## config.mk

```make
export PLATFORM = ihp-sg13g2
export DESIGN_NAME = lsu_llsc_flat
export DESIGN_NICKNAME = d
export VERILOG_FILES = /design/src/rtl/lsu_llsc_pkg.sv /design/src/rtl/lsu_llsc_if.sv /design/src/rtl/lsu_llsc_align.sv /design/src/rtl/lsu_llsc.sv /design/src/flat_wrapper.sv
export SDC_FILE = /design/constraint.sdc
export NUM_CORES = 1
export LEC_CHECK = 0
export ABC_AREA = 1
export BUFFER_PORTS_ARGS = -buffer_cell sg13g2_buf_2
export CORE_ASPECT_RATIO = 1.25
export CORE_MARGIN = 22
export CORE_UTILIZATION = 40
export CTS_CLUSTER_DIAMETER = 30
export DETAILED_ROUTE_END_ITERATION = 12
export PLACE_DENSITY_LB_ADDON = 0.25
export REMOVE_ABC_BUFFERS = 1
export SKIP_LAST_GASP = 1
export SLEW_MARGIN = 10
export SYNTH_ARGS = -nofsm -noshare
export SYNTH_HDL_FRONTEND = slang
export SYNTH_HIERARCHICAL = 1
export SYNTH_SLANG_ARGS = --single-unit
```

## constraint.sdc

```tcl
create_clock -name clk -period 2.11 [get_ports clk]
set_input_delay 0.422 -clock clk [delete_from_list [all_inputs] [get_ports clk]]
set_output_delay 0.422 -clock clk [all_outputs]
set_load 0.005 [all_outputs]
```

## src/rtl/lsu_llsc_pkg.sv

```systemverilog
// Shared encodings for the openmips load/store unit: op codes, exception codes,
// FSM state encoding and big-endian byte-lane select constants.
package mips_lsu_pkg;

    localparam logic [3:0] OP_LB  = 4'd0;
    localparam logic [3:0] OP_LBU = 4'd1;
    localparam logic [3:0] OP_LH  = 4'd2;
    localparam logic [3:0] OP_LHU = 4'd3;
    localparam logic [3:0] OP_LW  = 4'd4;
    localparam logic [3:0] OP_SB  = 4'd5;
    localparam logic [3:0] OP_SH  = 4'd6;
    localparam logic [3:0] OP_SW  = 4'd7;
    localparam logic [3:0] OP_LL  = 4'd8;
    localparam logic [3:0] OP_SC  = 4'd9;

    localparam logic [1:0] EXC_NONE = 2'd0;
    localparam logic [1:0] EXC_ADEL = 2'd1;
    localparam logic [1:0] EXC_ADES = 2'd2;
    localparam logic [1:0] EXC_BUS  = 2'd3;

    localparam logic [1:0] ST_IDLE = 2'd0;
    localparam logic [1:0] ST_REQ  = 2'd1;
    localparam logic [1:0] ST_DONE = 2'd2;

    // Big-endian lanes: byte offset 0 lives in bits 31:24.
    localparam logic [3:0] SEL_B0 = 4'b1000;
    localparam logic [3:0] SEL_B1 = 4'b0100;
    localparam logic [3:0] SEL_B2 = 4'b0010;
    localparam logic [3:0] SEL_B3 = 4'b0001;
    localparam logic [3:0] SEL_H0 = 4'b1100;
    localparam logic [3:0] SEL_H1 = 4'b0011;
    localparam logic [3:0] SEL_W  = 4'b1111;

    typedef enum logic [1:0] {SZ_B, SZ_H, SZ_W} size_e;

    function automatic size_e op_size(input logic [3:0] op);
        case (op)
            OP_LB, OP_LBU, OP_SB: return SZ_B;
            OP_LH, OP_LHU, OP_SH: return SZ_H;
            default:              return SZ_W;
        endcase
    endfunction

    function automatic logic op_is_store(input logic [3:0] op);
        return (op == OP_SB) || (op == OP_SH) || (op == OP_SW) || (op == OP_SC);
    endfunction

    function automatic logic op_is_signed(input logic [3:0] op);
        return (op == OP_LB) || (op == OP_LH);
    endfunction

endpackage

```

## src/rtl/lsu_llsc_if.sv

```systemverilog
// Pipeline-side and data-RAM-side signals of the load/store unit.
interface lsu_llsc_if;
    logic        in_valid;
    logic [3:0]  in_op;
    logic [31:0] in_addr;
    logic [31:0] in_wdata;
    logic        flush;
    logic        stall_req;
    logic        mem_req;
    logic        mem_we;
    logic [3:0]  mem_sel;
    logic [31:0] mem_addr;
    logic [31:0] mem_wdata;
    logic [31:0] mem_rdata;
    logic        mem_ack;
    logic        out_valid;
    logic [31:0] out_data;
    logic [1:0]  out_exc;
    logic        llbit;

    modport slave (
        input  in_valid, in_op, in_addr, in_wdata, flush, mem_rdata, mem_ack,
        output stall_req, mem_req, mem_we, mem_sel, mem_addr, mem_wdata,
        output out_valid, out_data, out_exc, llbit
    );

    modport master (
        output in_valid, in_op, in_addr, in_wdata, flush, mem_rdata, mem_ack,
        input  stall_req, mem_req, mem_we, mem_sel, mem_addr, mem_wdata,
        input  out_valid, out_data, out_exc, llbit
    );
endinterface

```

## src/rtl/lsu_llsc_align.sv

```systemverilog
// Byte-lane steering: lane selects, store replication, load extract/extend
// and the misalignment flag for a given op and low address bits.
module lsu_align
    import mips_lsu_pkg::*;
(
    input  logic [3:0]  op_i,
    input  logic [1:0]  addr_lo_i,
    input  logic [31:0] wdata_i,
    input  logic [31:0] rdata_i,
    output logic [3:0]  sel_o,
    output logic [31:0] wdata_o,
    output logic [31:0] rdata_o,
    output logic        misaligned_o
);
    logic [7:0]  lane_b;
    logic [15:0] lane_h;
    logic [3:0]  sel_b;
    logic        sext;

    always_comb begin
        lane_b = rdata_i[31:24];
        sel_b  = SEL_B0;
        case (addr_lo_i)
            2'd1:    begin lane_b = rdata_i[23:16]; sel_b = SEL_B1; end
            2'd2:    begin lane_b = rdata_i[15:8];  sel_b = SEL_B2; end
            2'd3:    begin lane_b = rdata_i[7:0];   sel_b = SEL_B3; end
            default: begin lane_b = rdata_i[31:24]; sel_b = SEL_B0; end
        endcase
        lane_h = addr_lo_i[1] ? rdata_i[15:0] : rdata_i[31:16];
        sext   = op_is_signed(op_i);

        sel_o        = SEL_W;
        wdata_o      = wdata_i;
        rdata_o      = rdata_i;
        misaligned_o = 1'b0;
        case (op_size(op_i))
            SZ_B: begin
                sel_o   = sel_b;
                wdata_o = {4{wdata_i[7:0]}};
                rdata_o = {{24{sext & lane_b[7]}}, lane_b};
            end
            SZ_H: begin
                sel_o        = addr_lo_i[1] ? SEL_H1 : SEL_H0;
                wdata_o      = {2{wdata_i[15:0]}};
                rdata_o      = {{16{sext & lane_h[15]}}, lane_h};
                misaligned_o = addr_lo_i[0];
            end
            default: misaligned_o = |addr_lo_i;
        endcase
    end
endmodule

```

## src/rtl/lsu_llsc.sv

```systemverilog
// Memory-stage load/store unit with LL/SC link bit, request/ack handshake
// toward data RAM, bus-error timeout and pipeline stall request.
module lsu_llsc
    import mips_lsu_pkg::*;
#(
    parameter int unsigned TIMEOUT_CYCLES = 255
) (
    input  logic clk,
    input  logic reset_n,
    lsu_llsc_if.slave bus
);
    localparam logic [7:0] TMO_LAST = 8'(TIMEOUT_CYCLES - 1);

    logic [1:0]  state_q, state_d;
    logic [3:0]  op_q, op_d;
    logic [1:0]  addr_lo_q, addr_lo_d;
    logic [7:0]  tmo_q, tmo_d;
    logic        flushed_q, flushed_d;
    logic        mem_req_q, mem_req_d;
    logic        mem_we_q, mem_we_d;
    logic [3:0]  mem_sel_q, mem_sel_d;
    logic [31:0] mem_addr_q, mem_addr_d;
    logic [31:0] mem_wdata_q, mem_wdata_d;
    logic        out_valid_q, out_valid_d;
    logic [31:0] out_data_q, out_data_d;
    logic [1:0]  out_exc_q, out_exc_d;
    logic        llbit_q, llbit_d;

    logic        idle;
    logic [3:0]  align_op;
    logic [1:0]  align_lo;
    logic [3:0]  align_sel;
    logic [31:0] align_wdata;
    logic [31:0] align_rdata;
    logic        align_mis;

    assign idle = (state_q == ST_IDLE);

    // In IDLE the aligner looks at the incoming op; afterwards at the latched one.
    assign align_op = idle ? bus.in_op : op_q;
    assign align_lo = idle ? bus.in_addr[1:0] : addr_lo_q;

    lsu_align u_align (
        .op_i        (align_op),
        .addr_lo_i   (align_lo),
        .wdata_i     (bus.in_wdata),
        .rdata_i     (bus.mem_rdata),
        .sel_o       (align_sel),
        .wdata_o     (align_wdata),
        .rdata_o     (align_rdata),
        .misaligned_o(align_mis)
    );

    always_comb begin
        state_d     = state_q;
        op_d        = op_q;
        addr_lo_d   = addr_lo_q;
        tmo_d       = tmo_q;
        flushed_d   = flushed_q;
        mem_req_d   = mem_req_q;
        mem_we_d    = mem_we_q;
        mem_sel_d   = mem_sel_q;
        mem_addr_d  = mem_addr_q;
        mem_wdata_d = mem_wdata_q;
        out_valid_d = 1'b0;
        out_data_d  = out_data_q;
        out_exc_d   = out_exc_q;
        llbit_d     = llbit_q;

        case (state_q)
            ST_IDLE: begin
                if (bus.in_valid && !bus.flush) begin
                    op_d      = bus.in_op;
                    addr_lo_d = bus.in_addr[1:0];
                    if (align_mis) begin
                        state_d     = ST_DONE;
                        out_valid_d = 1'b1;
                        out_data_d  = '0;
                        out_exc_d   = op_is_store(bus.in_op) ? EXC_ADES : EXC_ADEL;
                        if (bus.in_op == OP_SC) llbit_d = 1'b0;
                    end else if (bus.in_op == OP_SC && !llbit_q) begin
                        state_d     = ST_DONE;
                        out_valid_d = 1'b1;
                        out_data_d  = '0;
                        out_exc_d   = EXC_NONE;
                        llbit_d     = 1'b0;
                    end else begin
                        state_d     = ST_REQ;
                        tmo_d       = '0;
                        flushed_d   = 1'b0;
                        mem_req_d   = 1'b1;
                        mem_we_d    = op_is_store(bus.in_op);
                        mem_sel_d   = align_sel;
                        mem_addr_d  = {bus.in_addr[31:2], 2'b00};
                        mem_wdata_d = align_wdata;
                    end
                end
            end
            ST_REQ: begin
                if (bus.flush) flushed_d = 1'b1;
                if (bus.mem_ack || tmo_q == TMO_LAST) begin
                    state_d     = ST_DONE;
                    mem_req_d   = 1'b0;
                    mem_we_d    = 1'b0;
                    out_valid_d = !(flushed_q || bus.flush);
                    if (bus.mem_ack) begin
                        out_exc_d = EXC_NONE;
                        if (op_q == OP_SC)          out_data_d = 32'd1;
                        else if (op_is_store(op_q)) out_data_d = '0;
                        else                        out_data_d = align_rdata;
                        if (op_q == OP_LL && !flushed_q) llbit_d = 1'b1;
                    end else begin
                        out_exc_d  = EXC_BUS;
                        out_data_d = '0;
                    end
                    if (op_q == OP_SC) llbit_d = 1'b0;
                end else begin
                    tmo_d = tmo_q + 8'd1;
                end
            end
            ST_DONE: state_d = ST_IDLE;
            default: state_d = ST_IDLE;
        endcase

        // A flush always beats a link set landing on the same edge.
        if (bus.flush) llbit_d = 1'b0;
    end

    always_ff @(posedge clk or negedge reset_n) begin
        if (!reset_n) begin
            state_q     <= ST_IDLE;
            op_q        <= '0;
            addr_lo_q   <= '0;
            tmo_q       <= '0;
            flushed_q   <= 1'b0;
            mem_req_q   <= 1'b0;
            mem_we_q    <= 1'b0;
            mem_sel_q   <= '0;
            mem_addr_q  <= '0;
            mem_wdata_q <= '0;
            out_valid_q <= 1'b0;
            out_data_q  <= '0;
            out_exc_q   <= EXC_NONE;
            llbit_q     <= 1'b0;
        end else begin
            state_q     <= state_d;
            op_q        <= op_d;
            addr_lo_q   <= addr_lo_d;
            tmo_q       <= tmo_d;
            flushed_q   <= flushed_d;
            mem_req_q   <= mem_req_d;
            mem_we_q    <= mem_we_d;
            mem_sel_q   <= mem_sel_d;
            mem_addr_q  <= mem_addr_d;
            mem_wdata_q <= mem_wdata_d;
            out_valid_q <= out_valid_d;
            out_data_q  <= out_data_d;
            out_exc_q   <= out_exc_d;
            llbit_q     <= llbit_d;
        end
    end

    assign bus.stall_req = (idle && bus.in_valid) || (state_q == ST_REQ);
    assign bus.mem_req   = mem_req_q;
    assign bus.mem_we    = mem_we_q;
    assign bus.mem_sel   = mem_sel_q;
    assign bus.mem_addr  = mem_addr_q;
    assign bus.mem_wdata = mem_wdata_q;
    assign bus.out_valid = out_valid_q;
    assign bus.out_data  = out_data_q;
    assign bus.out_exc   = out_exc_q;
    assign bus.llbit     = llbit_q;
endmodule

```

## src/flat_wrapper.sv

```systemverilog
// flat-port wrapper written by rule: the top's interface ports become plain ports
module lsu_llsc_flat import mips_lsu_pkg::*;
#(
    parameter int unsigned TIMEOUT_CYCLES = 255
)
  (clk, reset_n, bus_in_valid, bus_in_op, bus_in_addr, bus_in_wdata, bus_flush, bus_mem_rdata, bus_mem_ack, bus_stall_req, bus_mem_req, bus_mem_we, bus_mem_sel, bus_mem_addr, bus_mem_wdata, bus_out_valid, bus_out_data, bus_out_exc, bus_llbit);
  lsu_llsc_if bus_i ();
  input  logic clk;
  input  logic reset_n;
  input wire logic [$bits(bus_i.in_valid)-1:0] bus_in_valid;
  input wire logic [$bits(bus_i.in_op)-1:0] bus_in_op;
  input wire logic [$bits(bus_i.in_addr)-1:0] bus_in_addr;
  input wire logic [$bits(bus_i.in_wdata)-1:0] bus_in_wdata;
  input wire logic [$bits(bus_i.flush)-1:0] bus_flush;
  input wire logic [$bits(bus_i.mem_rdata)-1:0] bus_mem_rdata;
  input wire logic [$bits(bus_i.mem_ack)-1:0] bus_mem_ack;
  output wire logic [$bits(bus_i.stall_req)-1:0] bus_stall_req;
  output wire logic [$bits(bus_i.mem_req)-1:0] bus_mem_req;
  output wire logic [$bits(bus_i.mem_we)-1:0] bus_mem_we;
  output wire logic [$bits(bus_i.mem_sel)-1:0] bus_mem_sel;
  output wire logic [$bits(bus_i.mem_addr)-1:0] bus_mem_addr;
  output wire logic [$bits(bus_i.mem_wdata)-1:0] bus_mem_wdata;
  output wire logic [$bits(bus_i.out_valid)-1:0] bus_out_valid;
  output wire logic [$bits(bus_i.out_data)-1:0] bus_out_data;
  output wire logic [$bits(bus_i.out_exc)-1:0] bus_out_exc;
  output wire logic [$bits(bus_i.llbit)-1:0] bus_llbit;
  assign bus_i.in_valid = bus_in_valid;
  assign bus_i.in_op = bus_in_op;
  assign bus_i.in_addr = bus_in_addr;
  assign bus_i.in_wdata = bus_in_wdata;
  assign bus_i.flush = bus_flush;
  assign bus_i.mem_rdata = bus_mem_rdata;
  assign bus_i.mem_ack = bus_mem_ack;
  assign bus_stall_req = bus_i.stall_req;
  assign bus_mem_req = bus_i.mem_req;
  assign bus_mem_we = bus_i.mem_we;
  assign bus_mem_sel = bus_i.mem_sel;
  assign bus_mem_addr = bus_i.mem_addr;
  assign bus_mem_wdata = bus_i.mem_wdata;
  assign bus_out_valid = bus_i.out_valid;
  assign bus_out_data = bus_i.out_data;
  assign bus_out_exc = bus_i.out_exc;
  assign bus_llbit = bus_i.llbit;
  lsu_llsc #(.TIMEOUT_CYCLES(TIMEOUT_CYCLES)) u_core (.clk(clk), .reset_n(reset_n), .bus(bus_i));
endmodule
```

==> run_results.csv, run 1 <==
group,metric,value,unit
pwr,pwr-share-clk,25.8,%
global_route,grt_max_degree,17,
critical_path,max_stage_delay,230,ps
cts,numCtsBuffers,49,
pwr,vdd_drop_max,21.4,mV
logic_synthesis,ys_seq_elements,121,
floorplanning,nWellTaps,0,
timing,drv_fanout,1,
detailed_routing,dr_wl_metal3,12700,um
logic_synthesis,seq_area_frac_synth,52.6,%
pwr,p_int,0.00884,W
critical_path,crit_fanout,8,
detailed_routing,vias,5357,
worst_hold_path,hold_path_end,"u_core/addr_lo_q[0]$_DFFE_PN0P_",
floorplanning,fp-row-count,49,
critical_path,crit_path_cell_trace,"inv_1 -> nand2_2 -> buf_1 -> nor2_1 -> a21oi_1 -> buf_1 -> nand2_1 -> nor2b_1 -> nor2_1 -> nand2_1 -> nand3_1 -> buf_1 -> nand3_1 -> nand2_1 -> o21ai_1",
pwr,power_density,815,nW/um^2
worst_hold_path,whs_path_depth,3,
global_route,grt_pass1_wl,41000,um
cts,clk_pin_slew_worst_paths,20,ps
timing,fin_skew,5.30,ps
pwr,p_leak,910,nW
timing,period_minus_slack,1890,ps
cts,cts_htree_levels,5,
critical_path,crit_required,2340,ps
status,status,"finished, violations left",
detailed_routing,routed_wl,27700,um
placed_design,port-buffer-count,209,
timing,slew_headroom,81.7,%
pwr,swShare,27.4,%
logic_synthesis,synth_top_area_share,52.6,%
pwr,power_frac_comb,32.8,%
floorplanning,io_pins,212,
critical_path,crit_arrival,2120,ps
critical_path,worst-r2r-cell-count,15,
finish,drive_above_1_share,33.4,%
timing,max_freq,0.529,GHz
cts,cts_root_buffer,"buf_8",
global_route,overflow,0,
pwr,p_sw,0.00334,W
critical_path,worstSetupStartpointType,"flop",
cts,clockBufferDepth,3,
worst_hold_path,min-delay-start,"bus_in_addr[0]",
floorplanning,dieArea,45000,um^2
timing,setup_violations,0,
detailed_routing,routedWlPerCell,28.7,um
worst_hold_path,hold_class,"input pin to flop",
placed_design,dp_hpwl,22200,um
cts,cts_hold_buf,0,
floorplanning,chipHeight,232,um
logic_synthesis,synth_area_per_cell,17.0,um^2
critical_path,critPathKind,"flop to flop",
logic_synthesis,synth_warnings,5,
global_route,grt_pass1_vias,5607,
placed_design,gp_congestion,0.534,
finish,multi_input_area,4320,um^2
timing,worstMarginPinSlew,459,ps
logic_synthesis,synth_area_leaders,"dfrbpq_1 53%, mux2_1 12%, nand2_1 8.0%",
critical_path,r2r_slack,220,ps
global_route,track_usage,8.21,%
detailed_routing,wirelength_metal2,14500,um
floorplanning,die_width,194,um
finish,ff_latch_area,5930,um^2
critical_path,r2r_end,"u_core/bus.out_data[21]$_DFFE_PN0P_",
detailed_routing,drt_iter0_drc,312,
cts,cts_tree,"done",
detailed_routing,ant_nets,0,
logic_synthesis,ys_types,29,
floorplanning,coreArea,27700,um^2
logic_synthesis,synth.largest_area_cell,"dfrbpq_1",
pwr,p_total,0.0122,W
finish,area_growth,32.4,%
cts,clkSinkCount,121,
detailed_routing,wl_metal4,580,um
cts,clock_latency,370,ps
finish,nFillCells,1570,
floorplanning,start_util,40.7,%
critical_path,slowest_stage,"nand3_1",
pwr,pwr-share-seq,41.4,%
status,violations,"max-fanout violations",
timing,rsz0062_at_grt,"no",
logic_synthesis,syn_area,11300,um^2
timing,slew_violations,0,
global_route,antenna_found_initial,0,
detailed_routing,drtPass1Iterations,4,
timing,report.final.hold_viol_count,0,
critical_path,r2r_start,"u_core/state_q[0]$_DFFE_PN0P_",
logic_synthesis,netlist_instances,663,
finish,nets,1065,
detailed_routing,drc,0,
placed_design,dpl_cell_area,13400,um^2
detailed_routing,viasPerCell,5.55,
timing,finalCritPeriodShare,89.6,%
finish,diodes,0,
finish,finish.instance_area,14900,um^2
critical_path,end_kind,"flop",
run,cap_violations,0,
registers in the layout (all words and copies together), names as in the netlist, 2 cells and up:
name	flops
u_core/tmo_q	8
u_core/bus.mem_addr	30
u_core/state_q	2
u_core/bus.mem_sel	4
u_core/op_q	4
u_core/bus.out_exc	2
u_core/bus.out_data	32
u_core/bus.mem_wdata	32
u_core/addr_lo_q	2
timing repair:
| action | 4_1_cts | 5_1_grt |
|---|---|---|
| endpoints found under the hold margin | 0 | 0 |
| setup buffers | 0 | 3 |
| setup endpoints to repair | 0 | 38 |
| resized for setup | 0 | 0 |
per-layer routing:
metal   global-route usage, %  part of all wire (%)
Metal2                   20.5                    52
Metal3                   13.0                    46
Metal4                      0                   2.1
Metal5                      0                     0
critical path, delay by kind of cell, from the launching register on:
family	cells	cell delay, ps
AO/OA/AOI/OAI	2	190
buffers and inverters	4	610
flip-flops	1	200
AND/OR/NAND/NOR	9	760
area by class of cell:
cell class,instances,area share [%]
inverter,84,3.21
clock buffer,49,10.1
sequential,121,39.7
clock inverter,7,0.255
tie,2,0.0972
timing repair buffer,283,17.7
multi-input combinational,419,28.9
power groups by stage:
stage	sequential, W	combinational, W	clock, W
floorplan	0.00499	0.00224	0
global placement	0.00505	0.00398	0
detailed placement	0.00505	0.00403	0
CTS	0.00505	0.00404	0.00318
global route	0.00513	0.00444	0.00331
finish	0.00504	0.00400	0.00315
cell usage after synthesis:
master / number
a21o_1: 1
a21oi_1: 20
a22oi_1: 9
buf_1: 15
buf_2: 2
buf_4: 9
buf_8: 12
dfrbpq_1: 121
inv_1: 76
inv_2: 6
inv_4: 2
mux2_1: 74
nand2_1: 124
nand2_2: 25
nand2b_1: 2
nand2b_2: 1
nand3_1: 39
nand3b_1: 1
nand4_1: 4
nor2_1: 25
nor2_2: 8
nor2b_1: 5
nor2b_2: 3
nor3_1: 9
nor4_1: 1
nor4_2: 1
o21ai_1: 66
or2_1: 1
tielo: 1
how the worst max path moves through the flow:
stage,start,endpoint,cells after the start
detailed placement,bus_in_op[2],u_core/bus.mem_addr[5]$_DFFE_PN0P_,14
floorplan,bus_in_op[1],u_core/tmo_q[1]$_DFFE_PN0P_,14
global route,u_core/state_q[0]$_DFFE_PN0P_,u_core/bus.out_data[27]$_DFFE_PN0P_,15
global placement,bus_in_op[2],u_core/bus.mem_addr[17]$_DFFE_PN0P_,14
CTS,u_core/state_q[0]$_DFFE_PN0P_,u_core/tmo_q[2]$_DFFE_PN0P_,16
finish,u_core/state_q[0]$_DFFE_PN0P_,u_core/bus.out_data[21]$_DFFE_PN0P_,15
per-stage QoR:
step	TNS (ps)	utilization, %	setup slack, ps	cells	hold slack [ps]
floorplan	-60380	-	-814	626	276
global placement	0	48.2	134	905	287
detailed placement	0	48.2	65.4	906	292
CTS	0	53.8	146	962	210
global route	0	53.9	23.2	965	213
finish	0	53.9	219	965	237
cell usage in the layout (no fill, tap or decap), types with 39 or more instances in the layout:
master	synthesis	routed
buf_1	15	56
buf_2	2	213
buf_8	12	45
dfrbpq_1	121	121
inv_1	76	83
mux2_1	74	74
nand2_1	124	124
nand3_1	39	39
o21ai_1	66	66
cell families (layout without fill, tap and decap cells):
kind of cell    after synthesis  in the layout  share of synthesized area, %
compound gates               96             96                          7.90
buf+inv                     122            423                          9.04
flops                       121            121                          52.6
mux                          74             74                          11.9
other cells                   1              2                        0.0644
simple gates                249            249                          18.5
(Power assumes the default switching activity.)
==> run 2: changes to the inputs <==
--- a/config.mk
+++ b/config.mk
@@ -7,6 +7,8 @@
 export LEC_CHECK = 0
 export ABC_AREA = 1
 export BUFFER_PORTS_ARGS = -buffer_cell sg13g2_buf_2
+export CELL_PAD_IN_SITES_DETAIL_PLACEMENT = 0
+export CELL_PAD_IN_SITES_GLOBAL_PLACEMENT = 1
 export CORE_ASPECT_RATIO = 1.25
 export CORE_MARGIN = 22
 export CORE_UTILIZATION = 40
==> run_results.csv, run 2 (synthesis results as in run 1) <==
group,metric,value,unit
pwr,p_leak,919,nW
critical_path,r2r_start,"u_core/state_q[1]$_DFFE_PN0P_",
finish,drive_above_1_share,33.4,%
cts,clockBufferDepth,3,
timing,finalCritPeriodShare,93.4,%
cts,clk_pin_slew_worst_paths,20,ps
global_route,antenna_found_initial,0,
detailed_routing,routedWlPerCell,29.3,um
timing,rsz0062_at_grt,"yes",
detailed_routing,wl_metal4,387,um
timing,fin_tns_setup,0,ps
floorplanning,start_util,40.7,%
timing,setup_violations,0,
finish,nets,1062,
critical_path,r2r_slack,140,ps
finish,area_growth,31.9,%
floorplanning,coreArea,27700,um^2
detailed_routing,routed_wl,28200,um
timing,worstMarginPinSlew,406,ps
global_route,track_usage,8.32,%
cts,clock_latency,370,ps
global_route,grt_pass1_wl,41900,um
critical_path,crit_fanout,8,
timing,max_freq,0.508,GHz
floorplanning,dieArea,45000,um^2
timing,period_minus_slack,1970,ps
critical_path,crit_arrival,2220,ps
detailed_routing,dr_wl_metal3,13600,um
timing,drv_fanout,1,
detailed_routing,drtPass1Iterations,4,
finish,final_util,53.6,%
detailed_routing,drt_iter0_drc,232,
finish,diodes,0,
timing,slew_headroom,83.8,%
critical_path,crit_required,2360,ps
floorplanning,nWellTaps,0,
floorplanning,fp-row-count,49,
global_route,grt_max_degree,17,
pwr,power_density,821,nW/um^2
floorplanning,chipHeight,232,um
timing,hold_ws,241,ps
status,status,"finished, violations left",
critical_path,worstSetupStartpointType,"flop",
cts,cts_hold_buf,0,
placed_design,port-buffer-count,209,
critical_path,endpoint,"u_core/bus.mem_addr[2]$_DFFE_PN0P_",
timing,report.final.hold_viol_count,0,
critical_path,critPathLaunch,"u_core/state_q[1]$_DFFE_PN0P_",
critical_path,end_kind,"flop",
cts,clkSinkCount,121,
global_route,overflow,0,
critical_path,worst-r2r-cell-count,15,
detailed_routing,viasPerCell,5.65,
floorplanning,die_width,194,um
detailed_routing,drc,0,
placed_design,dp_hpwl,22900,um
cts,cts_tree,"done",
detailed_routing,wirelength_metal2,14200,um
placed_design,gp_congestion,0.528,
status,violations,"max-fanout violations",
detailed_routing,vias,5434,
finish,final_common_cell,"buf_2",
timing,fin_skew,18.0,ps
floorplanning,io_pins,212,
run,cap_violations,0,
cts,cts_root_buffer,"buf_8",
critical_path,critPathKind,"flop to flop",
critical_path,r2r_end,"u_core/bus.mem_addr[2]$_DFFE_PN0P_",
worst_hold_path,hold_class,"input pin to flop",
global_route,grt_pass1_vias,5828,
timing,slew_violations,0,
pwr,vdd_drop_max,10.6,mV
cts,cts_htree_levels,5,
cts,numCtsBuffers,49,
detailed_routing,ant_nets,0,
finish,layout_common_cells,"215 x buf_2, 124 x nand2_1, 121 x dfrbpq_1",
==> run 2: where the power goes <==
part	switching (W)	total, W	internal (W)
Sequential	0.000367	0.00503	0.00466
Combinational	0.00212	0.00405	0.00192
Clock	0.000890	0.00314	0.00225
Total	0.00338	0.0122	0.00884
==> run 2: worst min path at each step <==
stage	from	to	cells past startpoint
global placement	u_core/bus.mem_we$_DFFE_PN0P_	u_core/bus.mem_we$_DFFE_PN0P_	2
floorplan	u_core/bus.mem_we$_DFFE_PN0P_	u_core/bus.mem_we$_DFFE_PN0P_	2
finish	bus_in_op[2]	u_core/op_q[2]$_DFFE_PN0P_	3
detailed placement	u_core/bus.out_data[26]$_DFFE_PN0P_	u_core/bus.out_data[26]$_DFFE_PN0P_	2
global route	bus_in_op[2]	u_core/op_q[2]$_DFFE_PN0P_	3
CTS	bus_in_addr[20]	u_core/bus.mem_addr[20]$_DFFE_PN0P_	2
==> run 2: final cells by class <==
class                           count  area, um^2
Sequential cell                   121        5930
Timing Repair Buffer              280        2590
Tie cell                            2        14.5
Multi-Input combinational cell    419        4330
Clock buffer                       49        1500
Clock inverter                      7        38.1
Inverter                           84         479
Fill cell                        1548       12900
==> run 2: timing repair <==
item	in CTS	in global routing
setup endpoints to repair	0	9
setup buffers	0	2
resized for setup	0	1
==> run 2: layer usage <==
metal | up-vias | global-route usage [%] | share of wire (%)
Metal5 | - | 0 | 0
Metal4 | 0 | 0 | 1.4
Metal1 | 2841 | - | -
Metal2 | 2509 | 19.7 | 50
Metal3 | 84 | 14.0 | 48
==> run 2: through the flow <==
stage	power, W	cells	area [um^2]	setup WS [ps]
after floorplan	0.00723	626	10700	-814
after global placement	0.00902	904	13300	156
after detailed placement	0.00910	904	13300	70.8
after CTS	0.0123	960	14900	120
after global routing	0.0129	962	14900	-0.446
final	0.0122	962	14900	140
==> run 2: critical path, cell delays in order, from the launching register on <==
cell	delay, ps
dfrbpq_1	200
inv_4	50
nand2_2	130
buf_8	120
a21oi_1	140
inv_2	50
nor2_2	80
nand2_2	70
nand2_2	70
a21oi_1	100
inv_1	80
nand2_2	80
nor2_2	140
buf_8	130
buf_1	190
mux2_1	220
==> run 3: changes to the inputs <==
--- a/config.mk
+++ b/config.mk
@@ -6,11 +6,12 @@
 export NUM_CORES = 1
 export LEC_CHECK = 0
 export ABC_AREA = 1
-export BUFFER_PORTS_ARGS = -buffer_cell sg13g2_buf_2
+export BUFFER_PORTS_ARGS = -buffer_cell sg13g2_buf_4
+export CAP_MARGIN = 20
 export CELL_PAD_IN_SITES_DETAIL_PLACEMENT = 0
 export CELL_PAD_IN_SITES_GLOBAL_PLACEMENT = 1
 export CORE_ASPECT_RATIO = 1.25
-export CORE_MARGIN = 22
+export CORE_MARGIN = 30
 export CORE_UTILIZATION = 40
 export CTS_CLUSTER_DIAMETER = 30
 export DETAILED_ROUTE_END_ITERATION = 12
==> run_results.csv, run 3 (synthesis results as in run 1) <==
group,metric,value,unit
pwr,vdd_drop_max,8.02,mV
floorplanning,dieArea,52100,um^2
timing,drv_fanout,1,
critical_path,crit_fanout,7,
placed_design,gp_congestion,0.610,
detailed_routing,dr_wl_metal3,15100,um
global_route,top_usage_layer,"Metal2",
detailed_routing,vias,5464,
run,cap_violations,0,
worst_hold_path,hold_class,"input pin to flop",
critical_path,crit_path_cell_trace,"inv_4 -> nand2_2 -> buf_1 -> nor2_1 -> a21oi_1 -> nor2_1 -> a21oi_1 -> inv_1 -> nand2_2 -> nor2_2 -> buf_8 -> buf_1 -> nor2b_2 -> inv_2 -> nand2b_2 -> nand2_1 -> a21oi_1",
timing,setup_violations,0,
global_route,grt_pass1_wl,45000,um
global_route,overflow,0,
cts,clockBufferDepth,3,
finish,multi_input_area,4330,um^2
finish,final_common_cell,"buf_4",
global_route,grt_use_metal2,17.8,%
global_route,antenna_found_initial,0,
global_route,globalRoutemetal3Util,13.8,%
timing,fin_skew,4.95,ps
cts,cts_htree_levels,5,
critical_path,crit_required,2340,ps
detailed_routing,drtPass1Iterations,4,
floorplanning,die_width,210,um
critical_path,crit_family,"simple AND/OR/NAND/NOR gates",
timing,worstMarginPinSlew,428,ps
detailed_routing,wirelength_metal2,15000,um
floorplanning,nWellTaps,0,
timing,report.final.hold_viol_count,0,
finish,area_growth,41.0,%
critical_path,worstSetupStartpointType,"flop",
timing,finalCritPeriodShare,90.6,%
detailed_routing,viasPerCell,5.69,
critical_path,critPathKind,"flop to flop",
cts,numCtsBuffers,49,
pwr,p_leak,883,nW
floorplanning,fp-row-count,49,
global_route,use_metal4,0,%
timing,max_freq,0.523,GHz
detailed_routing,routedWlPerCell,31.8,um
detailed_routing,routed_wl,30500,um
finish,nets,1060,
detailed_routing,drt_iter0_drc,271,
pwr,power_density,796,nW/um^2
placed_design,dp_hpwl,25000,um
cts,cts_root_buffer,"buf_8",
timing,slew_violations,0,
global_route,grt_pass1_vias,5905,
finish,finish.instance_area,15900,um^2
timing,slew_headroom,82.9,%
cts,cts_tree,"done",
critical_path,cp_common_cell,"a21oi_1",
cts,clkSinkCount,121,
finish,ff_latch_area,5930,um^2
critical_path,max_stage_delay,230,ps
cts,clk_pin_slew_worst_paths,20,ps
cts,cts_hold_buf,0,
critical_path,slowest_stage,"a21oi_1",
critical_path,worst-r2r-cell-count,17,
worst_hold_path,whs_path_depth,3,
critical_path,path_depth,17,
status,violations,"max-fanout violations",
timing,period_minus_slack,1910,ps
floorplanning,chipHeight,248,um
floorplanning,io_pins,212,
floorplanning,coreArea,27700,um^2
detailed_routing,drc,0,
critical_path,crit_arrival,2150,ps
cts,clock_latency,360,ps
critical_path,critPathBufInv,6,
finish,drive_above_1_share,32.9,%
global_route,grt_max_degree,17,
timing,hold_ws,229,ps
timing,fin_tns_setup,0,ps
placed_design,dpl_cell_area,14300,um^2
detailed_routing,wl_metal4,393,um
finish,diodes,0,
finish,nFillCells,1461,
global_route,track_usage,7.80,%
placed_design,port-buffer-count,209,
floorplanning,start_util,40.7,%
pwr,p_total,0.0127,W
status,status,"finished, violations left",
detailed_routing,ant_nets,0,
finish,layout_common_cells,"209 x buf_4, 124 x nand2_1, 121 x dfrbpq_1",
critical_path,end_kind,"flop",
## run 3: what timing repair did
item,CTS,global route
endpoints found under the setup margin,0,46
gates resized for setup,0,1
setup buffers,0,3
## run 3: path summary, 6_finish.rpt
| kind | start | end | slack [ps] |
|---|---|---|---|
| worst max-delay path | u_core/state_q[1]$_DFFE_PN0P_ | u_core/tmo_q[6]$_DFFE_PN0P_ | 200 |
| worst min-delay path | bus_in_op[2] | u_core/op_q[2]$_DFFE_PN0P_ | 230 |
| worst max register to register | u_core/state_q[1]$_DFFE_PN0P_ | u_core/tmo_q[6]$_DFFE_PN0P_ | 200 |
| worst min register to register | u_core/bus.out_data[30]$_DFFE_PN0P_ | u_core/bus.out_data[30]$_DFFE_PN0P_ | 300 |
| max in group asynchronous | reset_n | u_core/bus.mem_wdata[18]$_DFFE_PN0P_ | 1290 |
| min in group asynchronous | reset_n | u_core/bus.mem_addr[25]$_DFFE_PN0P_ | 290 |
## run 3: per-layer routing
layer	up-vias	share of wire, %
Metal3	73	49
Metal2	2544	49
Metal5	-	0.039
Metal1	2843	-
Metal4	4	1.3
## run 3: layout make-up
cell class / count / area share (%)
clock buffer: 49 / 9.46
clock inverter: 7 / 0.240
inverter: 84 / 3.01
multi-input combinational: 419 / 27.2
sequential: 121 / 37.3
tie: 2 / 0.0913
timing repair buffer: 278 / 22.7
## run 3: worst min-delay path, cell delays in order
cell	delay, ps
buf_4	60
nand2_1	40
o21ai_1	40
## run 3: metrics by stage
step,std cells,worst slack (ps),utilization (%)
global route,960,-1.75,57.3
floorplan,626,-814,-
global placement,901,30.0,51.6
detailed placement,901,-19.7,51.6
finish,960,199,57.3
CTS,957,78.2,57.2
## run 3: where the power goes
| part | total (W) | switching, W | internal [W] |
|---|---|---|---|
| logic | 0.00444 | 0.00215 | 0.00229 |
| clock network | 0.00314 | 0.000884 | 0.00225 |
| registers | 0.00508 | 0.000421 | 0.00466 |
